The PDK used here is ASAP7 with modified .lib files: the timing, capacitance and power values were changed, while the .lef, .gds and wire RC files are unchanged. All results below are for the modified .lib, and differ from what the original PDK gives.

`config.mk`:
```
export PLATFORM = asap7
export DESIGN_NAME = hamming_serial_rx
export DESIGN_NICKNAME = d
export VERILOG_FILES = /design/src/rtl/hamming_serial_rx.sv
export SDC_FILE = /design/constraint.sdc
export NUM_CORES = 1
export LEC_CHECK = 0
export ABC_AREA = 1
export BUFFER_PORTS_ARGS = -buffer_cell BUFx3_ASAP7_75t_R
export CAP_MARGIN = 40
export CORE_MARGIN = 1
export CORE_UTILIZATION = 55
export CORNER = TC
export DETAILED_ROUTE_END_ITERATION = 7
export PLACE_DENSITY = 0.81
export SLEW_MARGIN = 15
export SYNTH_ARGS = -nofsm -noshare
export SYNTH_HDL_FRONTEND = slang
export SYNTH_SLANG_ARGS = --single-unit
export TC_NLDM_LIB_FILES = /design/modified/asap7sc7p5t_AO_RVT_TT_nldm_211120.lib /design/modified/asap7sc7p5t_INVBUF_RVT_TT_nldm_220122.lib /design/modified/asap7sc7p5t_OA_RVT_TT_nldm_211120.lib /design/modified/asap7sc7p5t_SIMPLE_RVT_TT_nldm_211120.lib /design/modified/asap7sc7p5t_SEQ_RVT_TT_nldm_220123.lib
```
`constraint.sdc`:
```
# times in ps, capacitances in fF
create_clock -name clk -period 220 [get_ports clk]
set_input_delay 0 -clock clk [delete_from_list [all_inputs] [get_ports clk]]
set_output_delay 0 -clock clk [all_outputs]
set_load 5 [all_outputs]
```
`src/rtl/hamming_serial_rx.sv`:
```
// Serial receiver for extended Hamming(7,4)+p0 frames. It corrects single-bit errors,
// flags double-bit errors, and presents a one-deep output with saturating error statistics.
module hamming_serial_rx #(
    parameter int CNT_W = 8
) (
    input  logic             clk,
    input  logic             rst,
    input  logic             bit_valid,
    input  logic             bit_in,
    input  logic             sync,
    input  logic             clear_stats,
    input  logic             out_ready,
    output logic [3:0]       data_out,
    output logic             out_valid,
    output logic             err_corr,
    output logic             err_uncorr,
    output logic             overrun,
    output logic             busy,
    output logic [CNT_W-1:0] corr_cnt,
    output logic [CNT_W-1:0] uncorr_cnt
);

    // state | meaning
    // IDLE  | no bits of a frame held
    // SHIFT | 1..7 bits of a partial frame held
    typedef enum logic {IDLE, SHIFT} state_t;

    state_t     state, state_nxt;
    logic [2:0] bit_cnt;
    logic [6:0] code;
    logic [7:0] cw;
    logic [2:0] syn;
    logic       par;
    logic [6:0] fixed;
    logic [3:0] dec_data;
    logic       dec_corr, dec_uncorr;
    logic       frame_done, load, drop;

    always_ff @(posedge clk or negedge rst) begin
        if (!rst) state <= IDLE;
        else      state <= state_nxt;
    end

    always_comb begin
        state_nxt = state;
        if (sync)
            state_nxt = bit_valid ? SHIFT : IDLE;
        else if (bit_valid)
            state_nxt = (bit_cnt == 3'd7) ? IDLE : SHIFT;
    end

    assign busy = (state == SHIFT);

    // code[i] holds c(i+1); the final bit p0 is taken straight from bit_in
    always_ff @(posedge clk or negedge rst) begin
        if (!rst) begin
            bit_cnt <= 3'd0;
            code    <= 7'd0;
        end else if (sync) begin
            bit_cnt <= bit_valid ? 3'd1 : 3'd0;
            code    <= {6'd0, bit_valid & bit_in};
        end else if (bit_valid) begin
            bit_cnt <= bit_cnt + 3'd1;
            if (bit_cnt != 3'd7)
                code[bit_cnt] <= bit_in;
        end
    end

    assign frame_done = bit_valid && !sync && (bit_cnt == 3'd7);
    assign cw         = {bit_in, code};

    always_comb begin
        syn[0]     = cw[0] ^ cw[2] ^ cw[4] ^ cw[6];
        syn[1]     = cw[1] ^ cw[2] ^ cw[5] ^ cw[6];
        syn[2]     = cw[3] ^ cw[4] ^ cw[5] ^ cw[6];
        par        = ^cw;
        fixed      = cw[6:0];
        if (par && (syn != 3'd0))
            fixed = cw[6:0] ^ (7'd1 << (syn - 3'd1));
        dec_data   = {fixed[6], fixed[5], fixed[4], fixed[2]};
        dec_corr   = par;
        dec_uncorr = (syn != 3'd0) && !par;
    end

    assign load = frame_done && (!out_valid || out_ready);
    assign drop = frame_done && out_valid && !out_ready;

    always_ff @(posedge clk or negedge rst) begin
        if (!rst) begin
            data_out   <= 4'd0;
            out_valid  <= 1'b0;
            err_corr   <= 1'b0;
            err_uncorr <= 1'b0;
        end else if (load) begin
            data_out   <= dec_data;
            out_valid  <= 1'b1;
            err_corr   <= dec_corr;
            err_uncorr <= dec_uncorr;
        end else if (out_valid && out_ready) begin
            out_valid  <= 1'b0;
        end
    end

    // a clear and a classification in the same cycle leave the new event counted
    always_ff @(posedge clk or negedge rst) begin
        if (!rst) begin
            corr_cnt   <= '0;
            uncorr_cnt <= '0;
            overrun    <= 1'b0;
        end else begin
            overrun <= (overrun & ~clear_stats) | drop;
            if (clear_stats)
                corr_cnt <= CNT_W'(load && dec_corr);
            else if (load && dec_corr && (corr_cnt != '1))
                corr_cnt <= corr_cnt + CNT_W'(1);
            if (clear_stats)
                uncorr_cnt <= CNT_W'(load && dec_uncorr);
            else if (load && dec_uncorr && (uncorr_cnt != '1))
                uncorr_cnt <= uncorr_cnt + CNT_W'(1);
        end
    end

endmodule

```
`asap7_excerpts/config.mk`:
```
# Some lines of asap7/config.mk
# The design's config.mk overrides what is set with ?=.
export DONT_USE_CELLS          = *x1p*_ASAP7* *xp*_ASAP7*
export DONT_USE_CELLS          += SDF* ICG*
export IO_PLACER_H             ?= M4
export IO_PLACER_V             ?= M5
export PLACE_DENSITY ?= 0.60
export MIN_ROUTING_LAYER       ?= M2
export MIN_CLK_ROUTING_LAYER   ?= M4
export MAX_ROUTING_LAYER       ?= M7
```
`asap7_excerpts/tech.lef`:
```
# Some lines of asap7/lef/asap7_tech_1x_201209.lef
LAYER M2
  TYPE ROUTING ;
  DIRECTION HORIZONTAL ;
  WIDTH 0.018 ;
  PITCH 0.045 0.036 ;
END M2
LAYER M3
  TYPE ROUTING ;
  DIRECTION VERTICAL ;
  PITCH 0.036 ;
  WIDTH 0.018 ;
END M3
LAYER M4
  TYPE ROUTING ;
  DIRECTION HORIZONTAL ;
  PITCH 0.048 ;
  WIDTH 0.024 ;
END M4
LAYER M5
  TYPE ROUTING ;
  DIRECTION VERTICAL ;
  PITCH 0.048 ;
  WIDTH 0.024 ;
END M5
LAYER M6
  TYPE ROUTING ;
  DIRECTION HORIZONTAL ;
  PITCH 0.064 ;
  WIDTH 0.032 ;
END M6
LAYER M7
  TYPE ROUTING ;
  DIRECTION VERTICAL ;
  PITCH 0.064 ;
  WIDTH 0.032 ;
  TYPE ROUTING ;
  DIRECTION VERTICAL ;
END M7
# Some lines of asap7/lef/asap7sc7p5t_28_R_1x_220121a.lef
SITE asap7sc7p5t
  CLASS CORE ;
  SIZE 0.054 BY 0.270 ;
END asap7sc7p5t
```
`asap7_excerpts/setRC.tcl`:
```
# Some lines of asap7/setRC.tcl
# kohm/um and fF/um, for estimates until the routed wires are extracted.
set_layer_rc -layer M2 -resistance 4.62311E-02 -capacitance 1.84542E-01
set_layer_rc -layer M3 -resistance 3.63251E-02 -capacitance 1.53955E-01
set_layer_rc -layer M4 -resistance 2.03083E-02 -capacitance 1.89434E-01
set_layer_rc -layer M5 -resistance 1.93005E-02 -capacitance 1.71593E-01
set_layer_rc -layer M6 -resistance 1.18619E-02 -capacitance 1.76146E-01
set_layer_rc -layer M7 -resistance 1.25311E-02 -capacitance 1.47030E-01
set_wire_rc -signal -resistance 3.23151E-02 -capacitance 1.73323E-01
set_wire_rc -clock -resistance 5.13971E-02 -capacitance 1.44549E-01
```
`asap7_excerpts/modified/cells.lib`:
```
/* Modified .lib (not the original ASAP7 values) */
/* An excerpt, not the whole library; the values are the modified ones that the flow read. It holds,
   for a selection of cell families, the type with the most instances after synthesis of the first
   run. It also covers part of the worst setup path after layout of the first run. Some of that
   path's arcs have their delay table, with only the index points near the path's slews and loads.
   Further tables are examples, with their first few index points only. Units and nominal
   conditions, the same in each file, are given once. Everything else is left out. */
/* /design/modified/asap7sc7p5t_AO_RVT_TT_nldm_211120.lib (modified) */
library (asap7sc7p5t_AO_RVT_TT_nldm_211120) {
  delay_model : table_lookup;
  capacitive_load_unit (1,ff);
  leakage_power_unit : "1pW";
  time_unit : "1ps";
  voltage_unit : "1V";
  nom_voltage : 0.7;
  lu_table_template (delay_template_7x7_x1) {
    variable_1 : input_net_transition;
    variable_2 : total_output_net_capacitance;
  }
  power_lut_template (power_template_7x7_x1) {
    variable_1 : input_transition_time;
    variable_2 : total_output_net_capacitance;
  }
  cell (AOI21x1_ASAP7_75t_R) {
    area : 0.11664;
    leakage_power () {
      value : 67.2883;
    }
    pin (Y) {
      direction : output;
      function : "(!A1 * !B) + (!A2 * !B)";
      max_capacitance : 23.04;
      timing () {
        related_pin : "A2";
        timing_sense : negative_unate;
        timing_type : combinational;
        cell_rise (delay_template_7x7_x1) {
          index_1 ("5, 10");
          index_2 ("0.72, 1.44, 2.88");
          values ( \
            "5.94697, 7.58785, 10.8368", \
            "6.74233, 8.40345, 11.6561" \
          );
        }
      }
      internal_power () {
        related_pin : "B";
        when : "(!A1 * !A2)";
        rise_power (power_template_7x7_x1) {
          index_1 ("5, 10");
          index_2 ("0.36, 0.72");
          values ( \
            "0.337364, 0.342613", \
            "0.329723, 0.336252" \
          );
        }
      }
    }
    pin (A1) {
      direction : input;
      capacitance : 1.02352;
      rise_capacitance : 1.01092;
      fall_capacitance : 1.02352;
    }
    pin (A2) {
      direction : input;
      capacitance : 0.886226;
      rise_capacitance : 0.886226;
      fall_capacitance : 0.885468;
    }
    pin (B) {
      direction : input;
      capacitance : 1.04362;
      rise_capacitance : 1.04362;
      fall_capacitance : 1.04181;
    }
  }
}
/* /design/modified/asap7sc7p5t_INVBUF_RVT_TT_nldm_220122.lib (modified) */
library (asap7sc7p5t_INVBUF_RVT_TT_nldm_211120) {
  lu_table_template (delay_template_7x7_x1) {
    variable_1 : input_net_transition;
    variable_2 : total_output_net_capacitance;
  }
  cell (BUFx2_ASAP7_75t_R) {
    area : 0.0729;
    leakage_power () {
      value : 113.234;
    }
    pin (Y) {
      direction : output;
      function : "A";
      max_capacitance : 92.16;
      timing () {
        related_pin : "A";
        timing_sense : positive_unate;
        timing_type : combinational;
        cell_rise (delay_template_7x7_x1) {
          index_1 ("5, 10, 20");
          index_2 ("1.44, 2.88");
          values ( \
            "11.6546, 13.9364", \
            "12.878, 15.1118", \
            "15.1012, 17.3502" \
          );
        }
      }
    }
    pin (A) {
      direction : input;
      capacitance : 0.625106;
      rise_capacitance : 0.625106;
      fall_capacitance : 0.625049;
    }
  }
  cell (INVx1_ASAP7_75t_R) {
    area : 0.04374;
    leakage_power () {
      value : 27.6258;
    }
    pin (Y) {
      direction : output;
      function : "!A";
      max_capacitance : 46.08;
    }
    pin (A) {
      direction : input;
      capacitance : 0.750113;
      rise_capacitance : 0.750113;
      fall_capacitance : 0.749773;
    }
  }
  cell (INVx6_ASAP7_75t_R) {
    area : 0.11664;
    pin (Y) {
      direction : output;
      function : "!A";
      max_capacitance : 368.64;
      timing () {
        related_pin : "A";
        timing_sense : negative_unate;
        timing_type : combinational;
        cell_rise (delay_template_7x7_x1) {
          index_1 ("40, 80");
          index_2 ("5.76, 11.52, 23.04");
          values ( \
            "13.9746, 19.058, 26.6135", \
            "18.837, 25.8163, 36.2753" \
          );
        }
      }
    }
    pin (A) {
      direction : input;
      capacitance : 4.21375;
      rise_capacitance : 4.21375;
      fall_capacitance : 4.21252;
    }
  }
}
/* /design/modified/asap7sc7p5t_OA_RVT_TT_nldm_211120.lib (modified) */
library (asap7sc7p5t_OA_RVT_TT_nldm_211120) {
  lu_table_template (delay_template_7x7_x1) {
    variable_1 : input_net_transition;
    variable_2 : total_output_net_capacitance;
  }
  cell (OA21x2_ASAP7_75t_R) {
    area : 0.10206;
    leakage_power () {
      value : 108.471;
    }
    pin (Y) {
      direction : output;
      function : "(A1 * B) + (A2 * B)";
      max_capacitance : 92.16;
      timing () {
        related_pin : "A1";
        timing_sense : positive_unate;
        timing_type : combinational;
        cell_rise (delay_template_7x7_x1) {
          index_1 ("5, 10, 20");
          index_2 ("1.44, 2.88");
          values ( \
            "18.3004, 21.5", \
            "19.6199, 22.8174", \
            "22.4919, 25.6409" \
          );
        }
      }
    }
    pin (A1) {
      direction : input;
      capacitance : 0.554684;
      rise_capacitance : 0.547145;
      fall_capacitance : 0.554684;
    }
    pin (A2) {
      direction : input;
      capacitance : 0.584891;
      rise_capacitance : 0.583924;
      fall_capacitance : 0.584891;
    }
    pin (B) {
      direction : input;
      capacitance : 0.572654;
      rise_capacitance : 0.572654;
      fall_capacitance : 0.565111;
    }
  }
}
/* /design/modified/asap7sc7p5t_SIMPLE_RVT_TT_nldm_211120.lib (modified) */
library (asap7sc7p5t_SIMPLE_RVT_TT_nldm_211120) {
  lu_table_template (delay_template_7x7_x1) {
    variable_1 : input_net_transition;
    variable_2 : total_output_net_capacitance;
  }
  power_lut_template (power_template_7x7_x1) {
    variable_1 : input_transition_time;
    variable_2 : total_output_net_capacitance;
  }
  cell (AND2x2_ASAP7_75t_R) {
    area : 0.08748;
    leakage_power () {
      value : 97.3609;
    }
    pin (Y) {
      direction : output;
      function : "(A * B)";
      max_capacitance : 92.16;
    }
    pin (A) {
      direction : input;
      capacitance : 0.589658;
      rise_capacitance : 0.589658;
      fall_capacitance : 0.573526;
    }
    pin (B) {
      direction : input;
      capacitance : 0.642113;
      rise_capacitance : 0.64175;
      fall_capacitance : 0.642113;
    }
  }
  cell (AND2x4_ASAP7_75t_R) {
    area : 0.1458;
    pin (Y) {
      direction : output;
      function : "(A * B)";
      max_capacitance : 184.32;
      timing () {
        related_pin : "B";
        timing_sense : positive_unate;
        timing_type : combinational;
        cell_fall (delay_template_7x7_x1) {
          index_1 ("20, 40");
          index_2 ("2.88, 5.76, 11.52");
          values ( \
            "15.3304, 17.3187, 20.6439", \
            "19.442, 21.4714, 24.9321" \
          );
        }
      }
    }
    pin (A) {
      direction : input;
      capacitance : 1.24784;
      rise_capacitance : 1.24784;
      fall_capacitance : 1.22017;
    }
    pin (B) {
      direction : input;
      capacitance : 1.20343;
      rise_capacitance : 1.20225;
      fall_capacitance : 1.20343;
    }
  }
  cell (NAND2x1_ASAP7_75t_R) {
    area : 0.08748;
    leakage_power () {
      value : 69.339;
    }
    pin (Y) {
      direction : output;
      function : "(!A) + (!B)";
      max_capacitance : 46.08;
      internal_power () {
        related_pin : "B";
        rise_power (power_template_7x7_x1) {
          index_1 ("5, 10");
          index_2 ("0.72, 1.44, 2.88");
          values ( \
            "0.323805, 0.336685, 0.347118", \
            "0.311066, 0.321158, 0.332831" \
          );
        }
      }
    }
    pin (A) {
      direction : input;
      capacitance : 0.930772;
      rise_capacitance : 0.930772;
      fall_capacitance : 0.896733;
    }
    pin (B) {
      direction : input;
      capacitance : 0.930911;
      rise_capacitance : 0.929512;
      fall_capacitance : 0.930911;
    }
  }
  cell (NAND3x2_ASAP7_75t_R) {
    area : 0.2916;
    pin (Y) {
      direction : output;
      function : "(!A) + (!B) + (!C)";
      max_capacitance : 92.16;
      timing () {
        related_pin : "B";
        timing_sense : negative_unate;
        timing_type : combinational;
        cell_fall (delay_template_7x7_x1) {
          index_1 ("20, 40, 80");
          index_2 ("5.76, 11.52");
          values ( \
            "13.1409, 18.8302", \
            "15.887, 22.2153", \
            "19.8836, 27.4897" \
          );
        }
      }
    }
    pin (A) {
      direction : input;
      capacitance : 2.48521;
      rise_capacitance : 2.4775;
      fall_capacitance : 2.48521;
    }
    pin (B) {
      direction : input;
      capacitance : 2.42931;
      rise_capacitance : 2.42931;
      fall_capacitance : 2.33361;
    }
    pin (C) {
      direction : input;
      capacitance : 2.24159;
      rise_capacitance : 2.24159;
      fall_capacitance : 2.13166;
    }
  }
  cell (NOR2x1_ASAP7_75t_R) {
    area : 0.08748;
    leakage_power () {
      value : 75.4978;
    }
    pin (Y) {
      direction : output;
      function : "(!A * !B)";
      max_capacitance : 46.08;
    }
    pin (A) {
      direction : input;
      capacitance : 0.871183;
      rise_capacitance : 0.838456;
      fall_capacitance : 0.871183;
    }
    pin (B) {
      direction : input;
      capacitance : 0.884947;
      rise_capacitance : 0.884947;
      fall_capacitance : 0.882798;
    }
  }
  cell (NOR2x2_ASAP7_75t_R) {
    area : 0.1458;
    pin (Y) {
      direction : output;
      function : "(!A * !B)";
      max_capacitance : 92.16;
      timing () {
        related_pin : "B";
        timing_sense : negative_unate;
        timing_type : combinational;
        cell_fall (delay_template_7x7_x1) {
          index_1 ("10, 20, 40");
          index_2 ("1.44, 2.88, 5.76");
          values ( \
            "6.33011, 8.02442, 11.3853", \
            "8.14462, 10.312, 13.8115", \
            "10.6385, 13.6216, 18.1765" \
          );
        }
      }
    }
    pin (A) {
      direction : input;
      capacitance : 1.67979;
      rise_capacitance : 1.6205;
      fall_capacitance : 1.67979;
    }
    pin (B) {
      direction : input;
      capacitance : 1.78422;
      rise_capacitance : 1.78422;
      fall_capacitance : 1.77786;
    }
  }
  cell (OR3x1_ASAP7_75t_R) {
    area : 0.08748;
    leakage_power () {
      value : 97.7986;
    }
    pin (Y) {
      direction : output;
      function : "(A) + (B) + (C)";
      max_capacitance : 46.08;
      timing () {
        related_pin : "A";
        timing_sense : positive_unate;
        timing_type : combinational;
        cell_rise (delay_template_7x7_x1) {
          index_1 ("5, 10");
          index_2 ("0.72, 1.44");
          values ( \
            "10.2446, 12.601", \
            "11.5349, 13.8869" \
          );
        }
      }
    }
    pin (A) {
      direction : input;
      capacitance : 0.621084;
      rise_capacitance : 0.621084;
      fall_capacitance : 0.618883;
    }
    pin (B) {
      direction : input;
      capacitance : 0.580715;
      rise_capacitance : 0.56883;
      fall_capacitance : 0.580715;
    }
    pin (C) {
      direction : input;
      capacitance : 0.581015;
      rise_capacitance : 0.568022;
      fall_capacitance : 0.581015;
    }
  }
  cell (TIEHIx1_ASAP7_75t_R) {
    area : 0.04374;
    leakage_power () {
      value : 0.89437;
    }
    pin (H) {
      direction : output;
      function : "1";
    }
  }
  cell (XOR2x2_ASAP7_75t_R) {
    area : 0.16038;
    leakage_power () {
      value : 138.791;
    }
    pin (Y) {
      direction : output;
      function : "(A * !B) + (!A * B)";
      max_capacitance : 92.16;
      timing () {
        related_pin : "A";
        timing_sense : positive_unate;
        timing_type : combinational;
        when : "!B";
        cell_rise (delay_template_7x7_x1) {
          index_1 ("5, 10, 20");
          index_2 ("1.44, 2.88");
          values ( \
            "19.0378, 22.2665", \
            "20.0348, 23.2613", \
            "21.8833, 25.0948" \
          );
        }
      }
    }
    pin (A) {
      direction : input;
      capacitance : 1.03134;
      rise_capacitance : 0.939845;
      fall_capacitance : 1.03134;
    }
    pin (B) {
      direction : input;
      capacitance : 1.08867;
      rise_capacitance : 1.08867;
      fall_capacitance : 1.08006;
    }
  }
}
/* /design/modified/asap7sc7p5t_SEQ_RVT_TT_nldm_220123.lib (modified) */
library (asap7sc7p5t_SEQ_RVT_TT_nldm_220123) {
  lu_table_template (delay_template_7x7) {
    variable_1 : input_net_transition;
    variable_2 : total_output_net_capacitance;
  }
  power_lut_template (passive_power_template_7x1) {
    variable_1 : input_transition_time;
  }
  cell (DFFASRHQNx1_ASAP7_75t_R) {
    area : 0.37908;
    leakage_power () {
      value : 271.242;
    }
    pin (QN) {
      direction : output;
      function : "IQN";
      max_capacitance : 46.08;
      timing () {
        related_pin : "CLK";
        timing_sense : non_unate;
        timing_type : rising_edge;
        cell_fall (delay_template_7x7) {
          index_1 ("20, 40");
          index_2 ("5.76, 11.52");
          values ( \
            "43.7262, 54.7531", \
            "46.6188, 57.6535" \
          );
        }
      }
    }
    pin (CLK) {
      direction : input;
      capacitance : 0.578624;
      rise_capacitance : 0.578624;
      fall_capacitance : 0.57637;
      internal_power () {
        when : "(!D * !RESETN * !SETN * !QN)";
        rise_power (passive_power_template_7x1) {
          index_1 ("5, 10");
          values ( \
            "0.333767, 0.330135" \
          );
        }
      }
    }
    pin (D) {
      direction : input;
      capacitance : 0.702099;
      rise_capacitance : 0.702099;
      fall_capacitance : 0.698444;
    }
    pin (RESETN) {
      direction : input;
      capacitance : 0.924737;
      rise_capacitance : 0.924737;
      fall_capacitance : 0.921655;
    }
    pin (SETN) {
      direction : input;
      capacitance : 1.34931;
      rise_capacitance : 1.34655;
      fall_capacitance : 1.34931;
    }
    ff (IQN,IQNN) {
      clear : "!SETN";
      clocked_on : "CLK";
      next_state : "!D";
      preset : "!RESETN";
    }
  }
}
```
(results with the modified .lib)
# Word-level counts from Yosys, hierarchy flattened
# Index checks and enable logic that the tools add are counted.
[classes] n_addsub=4 order_cmp=2 eq_ne=4 n_shift=1 n_mux=20 n_bitwise=14 reduce_logical=26
[ops] op="$mux 8" n=4
[ops] op="$mux 7" n=4
[ops] op="$add 8x1->8 const B" n=2
[ops] op="$ne 8x8->1 const B" n=2
[ops] op="$logic_and 1x1->1" n=13
[ops] op="$reduce_bool 2->1" n=5
[ops] op="$xor 1x1->1" n=9
[ops] op="$mux 1" n=8
[ops] op="$reduce_xor 8->1" n=1
[ops] op="$bwmux 7" n=1
[ops] op="$shl 1x3->7 const A" n=1
[ops] op="$xor 7x7->7" n=1
[ops] op="$mux 3" n=2
[ops] op="$logic_not 1->1" n=4
[ops] op="$lt 3x4->1 const B" n=1
[ops] op="$add 3x1->3 const B" n=1
[ops] op="$demux 1 s3" n=1
[ops] op="$eq 3x3->1 const B" n=1
[ops] op="$ge 3x1->1 const B" n=1
[ops] op="$ne 3x3->1 const B" n=1
[ops] op="$reduce_bool 3->1" n=1
[ops] op="$sub 3x1->3 const B" n=1
[ops] op="$and 1x1->1" n=2
[ops] op="$reduce_and 2->1" n=1
[ops] op="3 further kinds" n=3
[word_totals] regBits=35 inputBits=7 out_inout_bits=25 word_cells=81

# Longest topological paths before layout
# Gate-level depths: netlist of the first run.
[logic_depth] ltp_word=9 ltp_mapped=12

# Least setup slack after synthesis of the first run
# Ideal clock, no wire load.
[synth_path] path_type="flip-flop to flip-flop" start="register code[4]" end="register corr_cnt[5]" setup_ps=10.9 arrival_time_ps=160.7 required_ps=209.1 setup_slack_ps=48.4 path_stages_with_launch=12 path_buffers=1 path_cell_list="DFFASRHQNx1 -> INVx3 -> NOR2x1 -> NOR2x2 -> NOR2x1 -> NOR2x2 -> NAND2x2 -> AOI21x1 -> AND2x4 -> BUFx12f -> AOI21x1 -> AOI211x1"
[synth_via] elab_chain_len=4
[synth_rtl] element="start, declared" line="30" source="logic [6:0] code;"
[synth_rtl] element="start signal, assigned" line="61" source="code <= {6'd0, bit_valid & bit_in};"
[synth_rtl] element="start signal, assigned by index" line="65" source="code[bit_cnt] <= bit_in;"
[synth_rtl] element="$reduce_xor 8->1" line="76" source="par = ^cw;"
[synth_rtl] element="$logic_and 1x1->1 (2 in series)" line="114" source="else if (load && dec_corr && (corr_cnt != '1))"
[synth_rtl] element="$reduce_bool 2->1 (no source line)"
[synth_rtl] element="end signal, assigned" line="113" source="corr_cnt <= CNT_W'(load && dec_corr);"
[synth_rtl] element="end signal, assigned" line="115" source="corr_cnt <= corr_cnt + CNT_W'(1);"
[synth_rtl] element="end, declared" line="19" source="output logic [CNT_W-1:0] corr_cnt,"
# Every way passes these cells.
# A chain may end at the register's enable or synchronous reset.

# Final worst setup path of the first run
[layout_path] start="register code[5]" end="register uncorr_cnt[1]"
[layout_via] elab_chain_len=7 elab_cells_between_ends=11 cone_classes="bitwise (4); reduce/logical (7)"
[layout_rtl] element="$xor 1x1->1, on equally long branches (2 in series)" line="74, 75"
[layout_rtl] element="$reduce_bool 3->1" line="82" source="dec_uncorr = (syn != 3'd0) && !par;"
[layout_rtl] element="$logic_and 1x1->1 *" line="82"
[layout_rtl] element="$logic_and 1x1->1 * (2 in series)" line="118" source="else if (load && dec_uncorr && (uncorr_cnt != '1))"
[layout_rtl] element="$reduce_bool 2->1 (no source line) *"
[layout_rtl] element="end signal, assigned" line="117" source="uncorr_cnt <= CNT_W'(load && dec_uncorr);"
[layout_rtl] element="end signal, assigned" line="119" source="uncorr_cnt <= uncorr_cnt + CNT_W'(1);"
[layout_rtl] element="end, declared" line="20" source="output logic [CNT_W-1:0] uncorr_cnt"
# Every way passes the cells marked *; elsewhere a longest branch is shown, timed or not.

# Use of the excerpt's cells after synthesis of the first run
[synth_cells_by_type] cell="INVx1" n=40 total_area_um2=1.750
[synth_cells_by_type] cell="NAND2x1" n=38 total_area_um2=3.324
[synth_cells_by_type] cell="DFFASRHQNx1" n=35 total_area_um2=13.268
[synth_cells_by_type] cell="AOI21x1" n=32 total_area_um2=3.732
[synth_cells_by_type] cell="NOR2x1" n=27 total_area_um2=2.362
[synth_cells_by_type] cell="AND2x2" n=15 total_area_um2=1.312
[synth_cells_by_type] cell="XOR2x2" n=6 total_area_um2=0.962
[synth_cells_by_type] cell="NOR2x2" n=6 total_area_um2=0.875
[synth_cells_by_type] cell="BUFx2" n=6 total_area_um2=0.437
[synth_cells_by_type] cell="OA21x2" n=4 total_area_um2=0.408
[synth_cells_by_type] cell="OR3x1" n=3 total_area_um2=0.262
[synth_cells_by_type] cell="AND2x4" n=2 total_area_um2=0.292
[synth_cells_by_type] cell="NAND3x2" n=1 total_area_um2=0.292
[synth_cells_by_type] cell="INVx6" n=1 total_area_um2=0.117
[synth_cells_by_type] cell="TIEHIx1" n=1 total_area_um2=0.044
[synth_cells_by_type] cell="types not in the excerpt (20)" n=83 total_area_um2=10.279
[synth_cells_by_type] cell="total" n=300 total_area_um2=39.716

# Worst setup path after layout of the first run, arc by arc
# Loads are pin plus wire capacitance. Wire resistance can move a delay away from a plain table lookup.
[layout_launch] path_type="flip-flop to flip-flop" launch_clk_at_ps=36.8
[layout_arcs] cell="DFFASRHQNx1" arc="CLK->QN" edge_in_out="rise->fall" input_wire_delay_ps=0.0 input_transition_ps=25.9 fanout=6 load_cap_fF=10.31 cell_delay_ps=53.0 t_out_ps=89.8
[layout_arcs] cell="INVx6" arc="A->Y" edge_in_out="fall->rise" input_wire_delay_ps=0.5 input_transition_ps=46.3 fanout=5 load_cap_fF=5.25 cell_delay_ps=14.1 t_out_ps=104.4
[layout_arcs] cell="NAND2x1" arc="B->Y" edge_in_out="rise->fall" input_wire_delay_ps=0.3 input_transition_ps=16.2 fanout=4 load_cap_fF=3.99 cell_delay_ps=13.5 t_out_ps=118.2
[layout_arcs] cell="AO21x2" arc="A1->Y" edge_in_out="fall->fall" input_wire_delay_ps=0.5 input_transition_ps=23.3 fanout=2 load_cap_fF=2.10 cell_delay_ps=18.3 t_out_ps=137.0
[layout_arcs] cell="AOI21x1" arc="A1->Y" edge_in_out="fall->rise" input_wire_delay_ps=0.1 input_transition_ps=8.1 fanout=1 load_cap_fF=1.89 cell_delay_ps=8.8 t_out_ps=145.9
[layout_arcs] cell="NOR2x2" arc="B->Y" edge_in_out="rise->fall" input_wire_delay_ps=0.2 input_transition_ps=15.0 fanout=5 load_cap_fF=5.56 cell_delay_ps=12.1 t_out_ps=158.1
[layout_arcs] cell="NAND2x2" arc="B->Y" edge_in_out="fall->rise" input_wire_delay_ps=0.6 input_transition_ps=18.1 fanout=4 load_cap_fF=4.83 cell_delay_ps=14.0 t_out_ps=172.7
[layout_arcs] cell="NAND3x2" arc="B->Y" edge_in_out="rise->fall" input_wire_delay_ps=0.5 input_transition_ps=20.2 fanout=8 load_cap_fF=8.51 cell_delay_ps=15.5 t_out_ps=188.7
[layout_arcs] cell="AND2x4" arc="B->Y" edge_in_out="fall->fall" input_wire_delay_ps=0.7 input_transition_ps=25.6 fanout=5 load_cap_fF=4.90 cell_delay_ps=17.7 t_out_ps=207.2
[layout_arcs] cell="AOI21x1" arc="A2->Y" edge_in_out="fall->rise" input_wire_delay_ps=0.2 input_transition_ps=9.1 fanout=1 load_cap_fF=0.97 cell_delay_ps=7.2 t_out_ps=214.5
[layout_capture] arrival_time_ps=214.6 required_ps=247.8 setup_slack_ps=33.2

(results with the modified .lib)
==> results of run 1 <==
==> worst max path at each step <==
stage | from | to | slack (ps) | cells past startpoint
after floorplan | code[4]$_DFFE_PN0P_ | corr_cnt[5]$_DFFE_PN0P_ | 48 | 11
after global placement | code[5]$_DFFE_PN0P_ | uncorr_cnt[4]$_DFFE_PN0P_ | 39 | 9
after detailed placement | code[5]$_DFFE_PN0P_ | uncorr_cnt[1]$_DFFE_PN0P_ | 37 | 9
after CTS | code[5]$_DFFE_PN0P_ | uncorr_cnt[1]$_DFFE_PN0P_ | 33 | 9
after global routing | code[5]$_DFFE_PN0P_ | uncorr_cnt[1]$_DFFE_PN0P_ | 26 | 9
final | code[5]$_DFFE_PN0P_ | uncorr_cnt[1]$_DFFE_PN0P_ | 33 | 9
==> layout by cell type (no fill, tap or decap), types with 15 or more instances in the layout <==
cell type	n
DFFASRHQNx1	35
TIEHIx1	35
AOI21x1	32
NAND2x1	38
AO21x1	19
BUFx3	33
NOR2x1	27
INVx1	40
BUFx2	22
AND2x2	15
==> logic make-up after synthesis <==
logic type,after synthesis
AO/OA/AOI/OAI,76
other,1
buffers and inverters,59
flip-flops,35
XOR/XNOR,13
AND/OR/NAND/NOR,116
==> tightest hold or removal path, cell delays in order <==
cell and delay (ps):
BUFx2 9, BUFx3 9, BUFx2 10, NOR2x1 7, AO32x1 15
==> power by group through the flow <==
stage                     combinational (mW)  sequential, mW  clock (mW)
after detailed placement               0.161           0.192           0
after CTS                              0.167           0.187       0.121
final                                  0.166           0.187       0.120
after global routing                   0.174           0.188       0.127
after global placement                 0.160           0.192           0
after floorplan                        0.147           0.185           0
==> what timing repair did <==
action / in CTS / in global routing
endpoints found under the hold margin: 58 / 1
resized for setup: 0 / 0
hold buffers: 15 / 1
setup buffers: 0 / 0
==> area by class of cell <==
type,instances,area [µm²],share of cell area [%]
Timing Repair Buffer,49,4.05,8.81
Sequential cell,35,13.3,28.9
Clock inverter,2,0.146,0.317
Tie cell,35,1.53,3.33
Multi-Input combinational cell,205,22.5,49.0
Inverter,46,2.20,4.79
Clock buffer,6,0.437,0.951
Tap cell,62,1.81,3.93
==> flip-flops by register name, summed over array words and instances (netlist names) <==
| signal | flops |
|---|---|
| corr_cnt | 8 |
| data_out | 4 |
| code | 7 |
| uncorr_cnt | 8 |
| out_valid | 1 |
| busy | 1 |
| overrun | 1 |
| err_uncorr | 1 |
| bit_cnt | 3 |
| err_corr | 1 |
==> metrics by stage <==
stage               instances  total power, mW  hold slack (ps)  setup WS, ps  util [%]
floorplan                 334            0.332            -10.8          48.4         -
detailed placement        416            0.353             18.5          37.4      62.7
CTS                       439            0.474            0.718          32.9      65.1
global route              440            0.489             1.15          25.7      65.2
finish                    440            0.473             2.85          33.2      65.2
global placement          416            0.352             17.9          39.4      62.7
==> routing by layer <==
layer  vias to the layer above  global-route usage [%]
M1                        1071                       -
M2                        1418                    16.4
M3                         118                    15.7
M4                          25                    2.24
M5                           0                    2.26
M6                           0                       0
M7                           -                       0
==> summary.md, run 1 <==
| Metric | Value |
|---|---|
| Status | finished clean |
| Largest cells by area after synthesis | DFFASRHQNx1 (33%), AOI21x1 (9.4%), NAND2x1 (8.4%) |
| Port Buffers | 31 |
| Asr flop ratio synth | 100% |
| Period utilisation layout | between 80% and 90% |
| Clk slew on worst S/H paths | between 20 and 30 ps |
| First-pass GRT wire length | 1.09 mm |
| PwrDens | 10300 mW/mm² |
| Ports | 32 |
| Total CTS buffers | 5 |
| CTS tree | built |
| P_leak | about 26 nW |
| Fraction of final layout cells sized beyond drive strength 1 | between 20 and 30% |
| M3 Wirelength | approximately 320 µm |
| Post-synthesis simple-gate area fraction | 29.4% |
| Max layer used | M5 |
| Primary FF master, synth | DFFASRHQNx1 |
| Final WL | about 630 µm |
| Worst VDD drop | approximately 2700 µV |
| CP cell instances | INVx6 -> NAND2x1 -> AO21x2 -> AOI21x1 -> NOR2x2 -> NAND2x2 -> NAND3x2 -> AND2x4 -> AOI21x1 |
| Aggregate global routing overflow | 0 |
| Hold depth | 5 |
| Fmax | ~5.4 GHz |
| Post-synthesis adder-cell area fraction | 0% |
| Reg-to-reg startpoint | code[5]$_DFFE_PN0P_ |
| WL M2 | around 230 µm |
| WL/cell | 1.43 µm |
| Die Wd | around 10 µm |
| Post-DP HPWL | 497 µm |
| Htree depth | 2 |
| Row Count | 31 |
| Slowest cell on crit path | DFFASRHQNx1 |
| Transition time of the tightest slew-check pin | about 140 ps |
| Final Hold Violating Endpoints | 0 |
| DR vias | between 2000 and 3000 |
| Hold Crit Class | in -> reg |
| Worst reg2reg endpoint | uncorr_cnt[1]$_DFFE_PN0P_ |
| Initial Utilization | between 50% and 60% |
| Synth warn | 1 |
| Worst slew margin | between 50 and 60% |
| Critical hold path startpoint | out_ready |
| WS Path Type | reg -> reg |
| Synth Register Bits | 35 |
| Root buffer cell | BUFx2 |
| Final estimated routing congestion in global placement | roughly 0.52 |
| Post-synth top area cell | DFFASRHQNx1 |
| # setup viols final | 0 |
| Area share of the largest cell type after synthesis | between 30% and 40% |
| Final Cell Area | roughly 46 µm² |
| GR Util All Layers | 7.52% |
| Reg2Reg Setup Slack | between 30 and 40 ps |
| Area growth from synthesis to layout | 15.8% |
| Hold EP | overrun$_DFF_PN0_ |
| 1st-iter DRT viols | 53 |
| Top post-synthesis cells by count | INVx1 (40), NAND2x1 (38), DFFASRHQNx1 (35), AOI21x1 (32), NOR2x1 (27) |
| Pint | around 0.29 mW |
| Die ar. | around 110 µm² |
| Yosys cell types | 35 |
| Largest fanout on the critical path | 8 |
| Final slew viol count | 0 |
| Nets | about 380 |
| Delay-heaviest family, CP | simple AND/OR/NAND/NOR gates |
| Detail-routed via count per cell | between 5 and 6 |
| Sw Pwr | about 0.18 mW |
| Clk buf depth | 2 |
| Largest family of logic cells by synthesized area | simple AND/OR/NAND/NOR gates |
| Sw Ratio | a little under two fifths |
| Critical path's most frequent cell | AOI21x1 |
| Sequential power share | 39.5% |
| Clock Skews | about 3.8 ps |
| Wire length on M4 | 56 µm |
| Top-count cell post-synth | INVx1 |
| Post-Syn Instances | 300 |
| Complex-gate fraction of the synthesized area | about 22% |
| CP bufs+invs | 1 |
| Synth Cell Area | between 30 and 40 µm² |
| R2R cell count | 9 |
| Drt pass-1 iters | 3 |
| Final ANT Viol Nets | 0 |
| Worst Setup End Kind | flop |
| MaxCap Viol Count | 0 |
| Filler Cells Inserted | 360 |
| CP required | 248 ps |
| Seq/Total Area, Yosys | approximately a third |
| Post-DP Area | ~44 µm² |
| Syn Area/Cell | between 0.1 and 0.15 µm² |
| Post-route minimum period | around 190 ps |
| Sink Count | 35 |
| N_diodes | 0 |
| WP data arrival | between 200 and 250 ps |
| Crit path launch type | flop |
| Worst-Skew Late Latency | between 30 and 40 ps |
| Number of global-route vias before repair | about 2500 |
| XOR/XNOR Fraction of Synth Area | roughly 5.4% |
| Clock share of power | roughly 25% |
| Largest stage delay, worst path | roughly 53 ps |
| Die H | 10.5 µm |
| Largest net degree at the start of global routing | 36 |
| RSZ-0062 raised after global routing | no |
| Comb power frac | 35.2% |
| Setup TNS | 0 ps |
| Residual DRC | 0 |
| CORE AREA | around 71 µm² |
Power figures use the tool's default switching activity.
==> run 2: changes to the inputs <==
--- a/config.mk
+++ b/config.mk
@@ -9,10 +9,10 @@
 export BUFFER_PORTS_ARGS = -buffer_cell BUFx3_ASAP7_75t_R
 export CAP_MARGIN = 40
 export CORE_MARGIN = 1
-export CORE_UTILIZATION = 55
+export CORE_UTILIZATION = 54
 export CORNER = TC
 export DETAILED_ROUTE_END_ITERATION = 7
-export PLACE_DENSITY = 0.81
+export PLACE_DENSITY = 0.83
 export SLEW_MARGIN = 15
 export SYNTH_ARGS = -nofsm -noshare
 export SYNTH_HDL_FRONTEND = slang
==> constraint.sdc (replaced) <==
# times in ps, capacitances in fF
create_clock -name clk -period 155 [get_ports clk]
set_input_delay 0 -clock clk [delete_from_list [all_inputs] [get_ports clk]]
set_output_delay 0 -clock clk [all_outputs]
set_load 5 [all_outputs]
(results with the modified .lib)
==> run 2 against run 1 <==
Effect of this change:
- the run now ends with setup timing unresolved
- die area rose by 1.5%
- total power rose by 53%
- first-iteration DRC count fell by 28%
- clock skew fell by 0.30 ps
- critical path type unchanged
- largest cell class unchanged
- largest power group is now combinational logic
- highest routed layer unchanged
==> summary.md, run 2 (synthesis gave the netlist of run 1 again) <==
| Metric | Value |
|---|---|
| Final slew viol count | 0 |
| Total CTS buffers | 5 |
| Htree depth | 2 |
| Worst slew margin | about 60% |
| Slowest cell on crit path | DFFASRHQNx1 |
| Clk slew on worst S/H paths | roughly 27 ps |
| Final ANT Viol Nets | 0 |
| Detail-routed via count per cell | just over 6 |
| Residual DRC | 0 |
| CP cell instances | BUFx6f -> INVx4 -> NOR2x2 -> NOR2x2 -> NOR2x2 -> NOR2x2 -> NAND2x1 -> AOI21x1 -> NAND3x2 -> AND2x4 -> AOI21x1 |
| Final WL | ~670 µm |
| Reg-to-reg startpoint | code[4]$_DFFE_PN0P_ |
| Post-route minimum period | about 170 ps |
| Status | finished, violations left |
| Reg2Reg Setup Slack | -14 ps |
| P_leak | around 32 nW |
| Final cell count without fillers | 475 |
| PwrDens | approximately 14000 mW/mm² |
| Most common cell after layout, fill and taps aside | BUFx3 |
| Hold depth | 4 |
| Hold Crit Class | in -> reg |
| Ports | 32 |
| WL/cell | around 1.4 µm |
| Worst-Skew Late Latency | 37 ps |
| Drt pass-1 iters | 2 |
| Final Hold Violating Endpoints | 0 |
| Critical path's most frequent cell | NOR2x2 |
| Failing checks | setup timing |
| Most frequent cells in the layout | BUFx3 (64), INVx1 (39), NAND2x1 (36) |
| First-pass GRT wire length | roughly 1.2 mm |
| MaxCap Viol Count | 0 |
| CP required | between 150 and 200 ps |
| Number of global-route vias before repair | around 2700 |
| GR Util All Layers | between 8 and 9% |
| Post-route setup slack | -14.0 ps |
| Area growth from synthesis to layout | 26.2% |
| Clk buf depth | 2 |
| Nets | 419 |
| Crit path launch type | flop |
| # setup viols final | 20 |
| Die Wd | between 10 and 15 µm |
| WS Path Type | reg -> reg |
| Pre-CTS setup slack | -12.3 ps |
| Period utilisation layout | 109% |
| R2R cell count | 11 |
| Fraction of final layout cells sized beyond drive strength 1 | a little under two fifths |
| Clock Skews | about 3.5 ps |
| 1st-iter DRT viols | 38 |
| Final estimated routing congestion in global placement | approximately 0.53 |
| Post-DP HPWL | ~530 µm |
| DR vias | 2871 |
| DP Cell Count | around 450 |
| Hold EP | code[6]$_DFFE_PN0P_ |
| Largest stage delay, worst path | 33 ps |
| Top Registers | corr_cnt x8, uncorr_cnt x8, code x7 |
| Critical hold path startpoint | bit_valid |
| Largest net degree at the start of global routing | 36 |
| Transition time of the tightest slew-check pin | between 100 and 150 ps |
| CORE AREA | 71.4 µm² |
| Final hold slack | 2.06 ps |
| Filler Cells Inserted | about 350 |
| Root buffer cell | BUFx2 |
| Worst VDD drop | 5610 µV |
| Worst Setup End Kind | flop |
| Worst reg2reg endpoint | uncorr_cnt[2]$_DFFE_PN0P_ |
| Sink Count | 35 |
| Initial Utilization | 55.6% |
| Total power | between 0.7 and 0.8 mW |
| Die H | 10.6 µm |
| CTS tree | built |
| Die ar. | about 110 µm² |
| Row Count | 31 |
| Aggregate global routing overflow | 0 |
| N_diodes | 0 |
| RSZ-0062 raised after global routing | yes |
| Port Buffers | 31 |
| Largest fanout on the critical path | 8 |
| WP data arrival | roughly 200 ps |
| Fmax | between 5 and 6 GHz |
[run 2: cell type report]
cell class                      count  area, µm²  share of cell area, %
Clock buffer                        6      0.437                  0.873
Inverter                           46       2.23                   4.45
Sequential cell                    35       13.3                   26.5
Clock inverter                      2      0.146                  0.291
Tie cell                           35       1.53                   3.05
Timing Repair Buffer               83       7.49                   15.0
Tap cell                           62       1.81                   3.61
Multi-Input combinational cell    206       23.2                   46.3
[run 2: worst max-delay path, delay by kind of cell (launching register included)]
family          cells  cell delay, ps
simple gates        7              77
flops               1              33
buf+inv             2              24
compound gates      2              23
[run 2: worst max path at each step]
stage | startpoint | end | slack, ps | cells past startpoint
after floorplan | code[3]$_DFFE_PN0P_ | corr_cnt[5]$_DFFE_PN0P_ | -15 | 11
after global placement | code[3]$_DFFE_PN0P_ | corr_cnt[4]$_DFFE_PN0P_ | -9 | 10
after detailed placement | code[6]$_DFFE_PN0P_ | uncorr_cnt[2]$_DFFE_PN0P_ | -12 | 10
after CTS | code[6]$_DFFE_PN0P_ | uncorr_cnt[5]$_DFFE_PN0P_ | -15 | 10
after global routing | code[6]$_DFFE_PN0P_ | uncorr_cnt[4]$_DFFE_PN0P_ | -21 | 9
final | code[4]$_DFFE_PN0P_ | uncorr_cnt[2]$_DFFE_PN0P_ | -14 | 11
[run 2: routing by layer]
layer,wire length [µm],vias up,track usage [%]
M1,-,1140,-
M2,238,1584,16.9
M3,357,127,17.5
M4,58,20,2.34
M5,17,0,1.90
M6,0,0,0
M7,0,-,0
[run 2: per-stage QoR]
step | setup TNS, ps | utilization, % | instance area (µm²)
5_1_grt | -332 | 70.2 | 50.1
6_report | -215 | 70.2 | 50.1
3_5_place_dp | -171 | 66.9 | 47.8
2_1_floorplan | -208 | - | 41.3
3_3_place_gp | -119 | 66.9 | 47.8
4_1_cts | -197 | 69.9 | 50.0
[run 2: what timing repair did]
item	4_1_cts	5_1_grt
gates resized for setup	8	3
hold endpoints to repair	55	0
setup buffers	2	0
hold buffers	12	0
endpoints found under the setup margin	19	20
pin swaps	22	8
cloned	1	0
[run 2: where the power goes]
part	switching [mW]	internal, mW
combinational	0.145	0.154
sequential	0.0100	0.241
clock	0.112	0.0593
total	0.267	0.454
==> run 3: changes to the inputs <==
--- a/config.mk
+++ b/config.mk
@@ -7,12 +7,12 @@
 export LEC_CHECK = 0
 export ABC_AREA = 1
 export BUFFER_PORTS_ARGS = -buffer_cell BUFx3_ASAP7_75t_R
-export CAP_MARGIN = 40
+export CAP_MARGIN = 20
 export CORE_MARGIN = 1
 export CORE_UTILIZATION = 54
 export CORNER = TC
 export DETAILED_ROUTE_END_ITERATION = 7
-export PLACE_DENSITY = 0.83
+export PLACE_DENSITY_LB_ADDON = 0.15
 export SLEW_MARGIN = 15
 export SYNTH_ARGS = -nofsm -noshare
 export SYNTH_HDL_FRONTEND = slang
==> constraint.sdc (replaced) <==
# times in ps, capacitances in fF
create_clock -name clk -period 150 [get_ports clk]
set_input_delay 0 -clock clk [delete_from_list [all_inputs] [get_ports clk]]
set_output_delay 0 -clock clk [all_outputs]
set_load 5 [all_outputs]
(results with the modified .lib)
==> run 3 against run 2 <==
Effect of this change:
- the flow still finishes with violations (setup timing)
- non-clock buffer count rose by 7
- cell area is 1.1% higher
- via count fell by 2.6%
- clock power up 4%
- clock skew up 1.3 ps
- critical path type unchanged
- largest cell class unchanged
==> summary.md, run 3 (synthesis gave the netlist of run 1 again) <==
| Metric | Value |
|---|---|
| WP data arrival | approximately 200 ps |
| Port Buffers | 31 |
| Number of global-route vias before repair | 2675 |
| Comb power frac | 41.9% |
| GR Util All Layers | 7.89% |
| Htree depth | 2 |
| WS Path Type | reg -> reg |
| Final Cell Area | just over 50 µm² |
| Initial Utilization | 55.6% |
| Residual DRC | 0 |
| Fraction of final layout cells sized beyond drive strength 1 | 37.6% |
| Total power | between 0.7 and 0.8 mW |
| Sw Ratio | a little under two fifths |
| MaxCap Viol Count | 0 |
| Most frequent cells in the layout | BUFx3 (68), INVx1 (39), DFFASRHQNx1 (35), TIEHIx1 (35), NAND2x1 (34) |
| Worst VDD drop | roughly 4500 µV |
| CP required | 179 ps |
| Transition time of the tightest slew-check pin | 130 ps |
| Final WL | around 670 µm |
| Largest fanout on the critical path | 8 |
| Most common cell after layout, fill and taps aside | BUFx3 |
| Row Count | 31 |
| Final ANT Viol Nets | 0 |
| Nets | between 400 and 500 |
| 1st-iter DRT viols | 37 |
| Hold Crit Class | in -> reg |
| Post-route setup slack | -20.1 ps |
| Crit path launch type | flop |
| Pint | between 0.4 and 0.5 mW |
| Area growth from synthesis to layout | 27.6% |
| Post-DP HPWL | 526 µm |
| Layout Utilization | a little under three quarters |
| Worst-Skew Late Latency | ~38 ps |
| Top Registers | corr_cnt x8, uncorr_cnt x8, code x7 |
| Total CTS buffers | 5 |
| Largest net degree at the start of global routing | 36 |
| RSZ-0062 raised after global routing | yes |
| Worst slew margin | around 60% |
| N_diodes | 0 |
| Period utilisation layout | 113% |
| Pre-CTS setup slack | -16.1 ps |
| Die Wd | 10.6 µm |
| Die H | around 11 µm |
| Detail-routed via count per cell | ~5.8 |
| Ports | 32 |
| Clock Skews | about 4.7 ps |
| Clock share of power | a little under a quarter |
| Post-route minimum period | ~170 ps |
| Filler Cells Inserted | 382 |
| Final Hold Violating Endpoints | 0 |
| Aggregate global routing overflow | 0 |
| DR vias | roughly 2800 |
| Drt pass-1 iters | 2 |
| Status | finished, violations left |
| Failing checks | setup timing |
| # setup viols final | 21 |
| Post-DP Area | between 40 and 50 µm² |
| Final slew viol count | 0 |
| Clk slew on worst S/H paths | 29 ps |
| Sink Count | 35 |
| CORE AREA | between 70 and 80 µm² |
| P_leak | roughly 34 nW |
| WL/cell | roughly 1.4 µm |
| CTS tree | built |
| Setup TNS | -316 ps |
| Sequential power share | between 30 and 40% |
| First-pass GRT wire length | around 1.2 mm |
| Root buffer cell | BUFx2 |
| Fmax | 5.88 GHz |
| Worst Setup End Kind | flop |
| PwrDens | 14800 mW/mm² |
| Clk buf depth | 2 |
| Sw Pwr | approximately 0.28 mW |
| Final estimated routing congestion in global placement | roughly 0.54 |
| Die ar. | between 100 and 150 µm² |
==> run 3: cell count changes in the layout (fill, tap and decap cells not counted), sizes merged <==
cell,change
BUF,+7
==> run 3: power by group through the flow <==
stage               registers [mW]  clock network (mW)  logic [mW]
floorplan                    0.271                   0       0.219
global placement             0.267                   0       0.300
detailed placement           0.267                   0       0.302
CTS                          0.260               0.180       0.313
global route                 0.260               0.188       0.327
finish                       0.260               0.177       0.315
==> run 3: worst max-delay path, cell delays in order, from the launching register on <==
cell and delay, ps:
DFFASRHQNx1 46, INVx2 13, BUFx3 15, AO21x2 16, AOI21x1 9, NOR2x2 9, NAND2x2 12, NAND3x2 15
AND2x4 17, AOI21x1 7
==> run 3: metal layers <==
metal	part of all wire [%]	routed length [µm]	track usage [%]	vias to the layer above
M7	0	0	0	-
M6	0	0	0	0
M5	1.9	13	1.41	0
M4	7.0	47	2.48	21
M3	51	345	16.6	111
M2	39	264	17.7	1511
M1	-	-	-	1153
==> run 3: layout make-up <==
| cell class | instances | area (µm²) | share of cell area [%] |
|---|---|---|---|
| Tie cell | 35 | 1.53 | 3.02 |
| Clock buffer | 6 | 0.437 | 0.863 |
| Tap cell | 62 | 1.81 | 3.57 |
| Multi-Input combinational cell | 206 | 23.1 | 45.5 |
| Sequential cell | 35 | 13.3 | 26.2 |
| Timing Repair Buffer | 90 | 8.21 | 16.2 |
| Clock inverter | 2 | 0.146 | 0.288 |
| Inverter | 46 | 2.23 | 4.40 |
==> run 3: repair_timing <==
item / CTS / global route
endpoints found under the setup margin: 20 / 21
gates cloned: 1 / 0
pin swaps: 11 / 5
hold buffers: 12 / 1
resized for setup: 7 / 0
setup buffers: 2 / 2
hold endpoints to repair: 54 / 1
==> run 3: metrics by stage <==
| step | instances | hold slack, ps |
|---|---|---|
| 2_1_floorplan | 334 | -10.8 |
| 3_3_place_gp | 456 | 17.6 |
| 3_5_place_dp | 456 | 18.0 |
| 4_1_cts | 479 | 0.116 |
| 5_1_grt | 482 | 4.60 |
| 6_report | 482 | 5.69 |
==> run 3: worst paths after layout <==
kind                                    startpoint                         to  slack [ps]  cells after the start
setup reg to reg               code[3]$_DFFE_PN0P_  uncorr_cnt[2]$_DFFE_PN0P_         -20                      9
min in group asynchronous                      rst  uncorr_cnt[3]$_DFFE_PN0P_          13                      3
hold / removal                              bit_in        code[3]$_DFFE_PN0P_           6                      5
setup / recovery               code[3]$_DFFE_PN0P_  uncorr_cnt[2]$_DFFE_PN0P_         -20                      9
max in group asynchronous                      rst     bit_cnt[1]$_DFFE_PN0P_         109                      3
hold reg to reg            data_out[1]$_DFFE_PN0P_    data_out[1]$_DFFE_PN0P_          28                      1
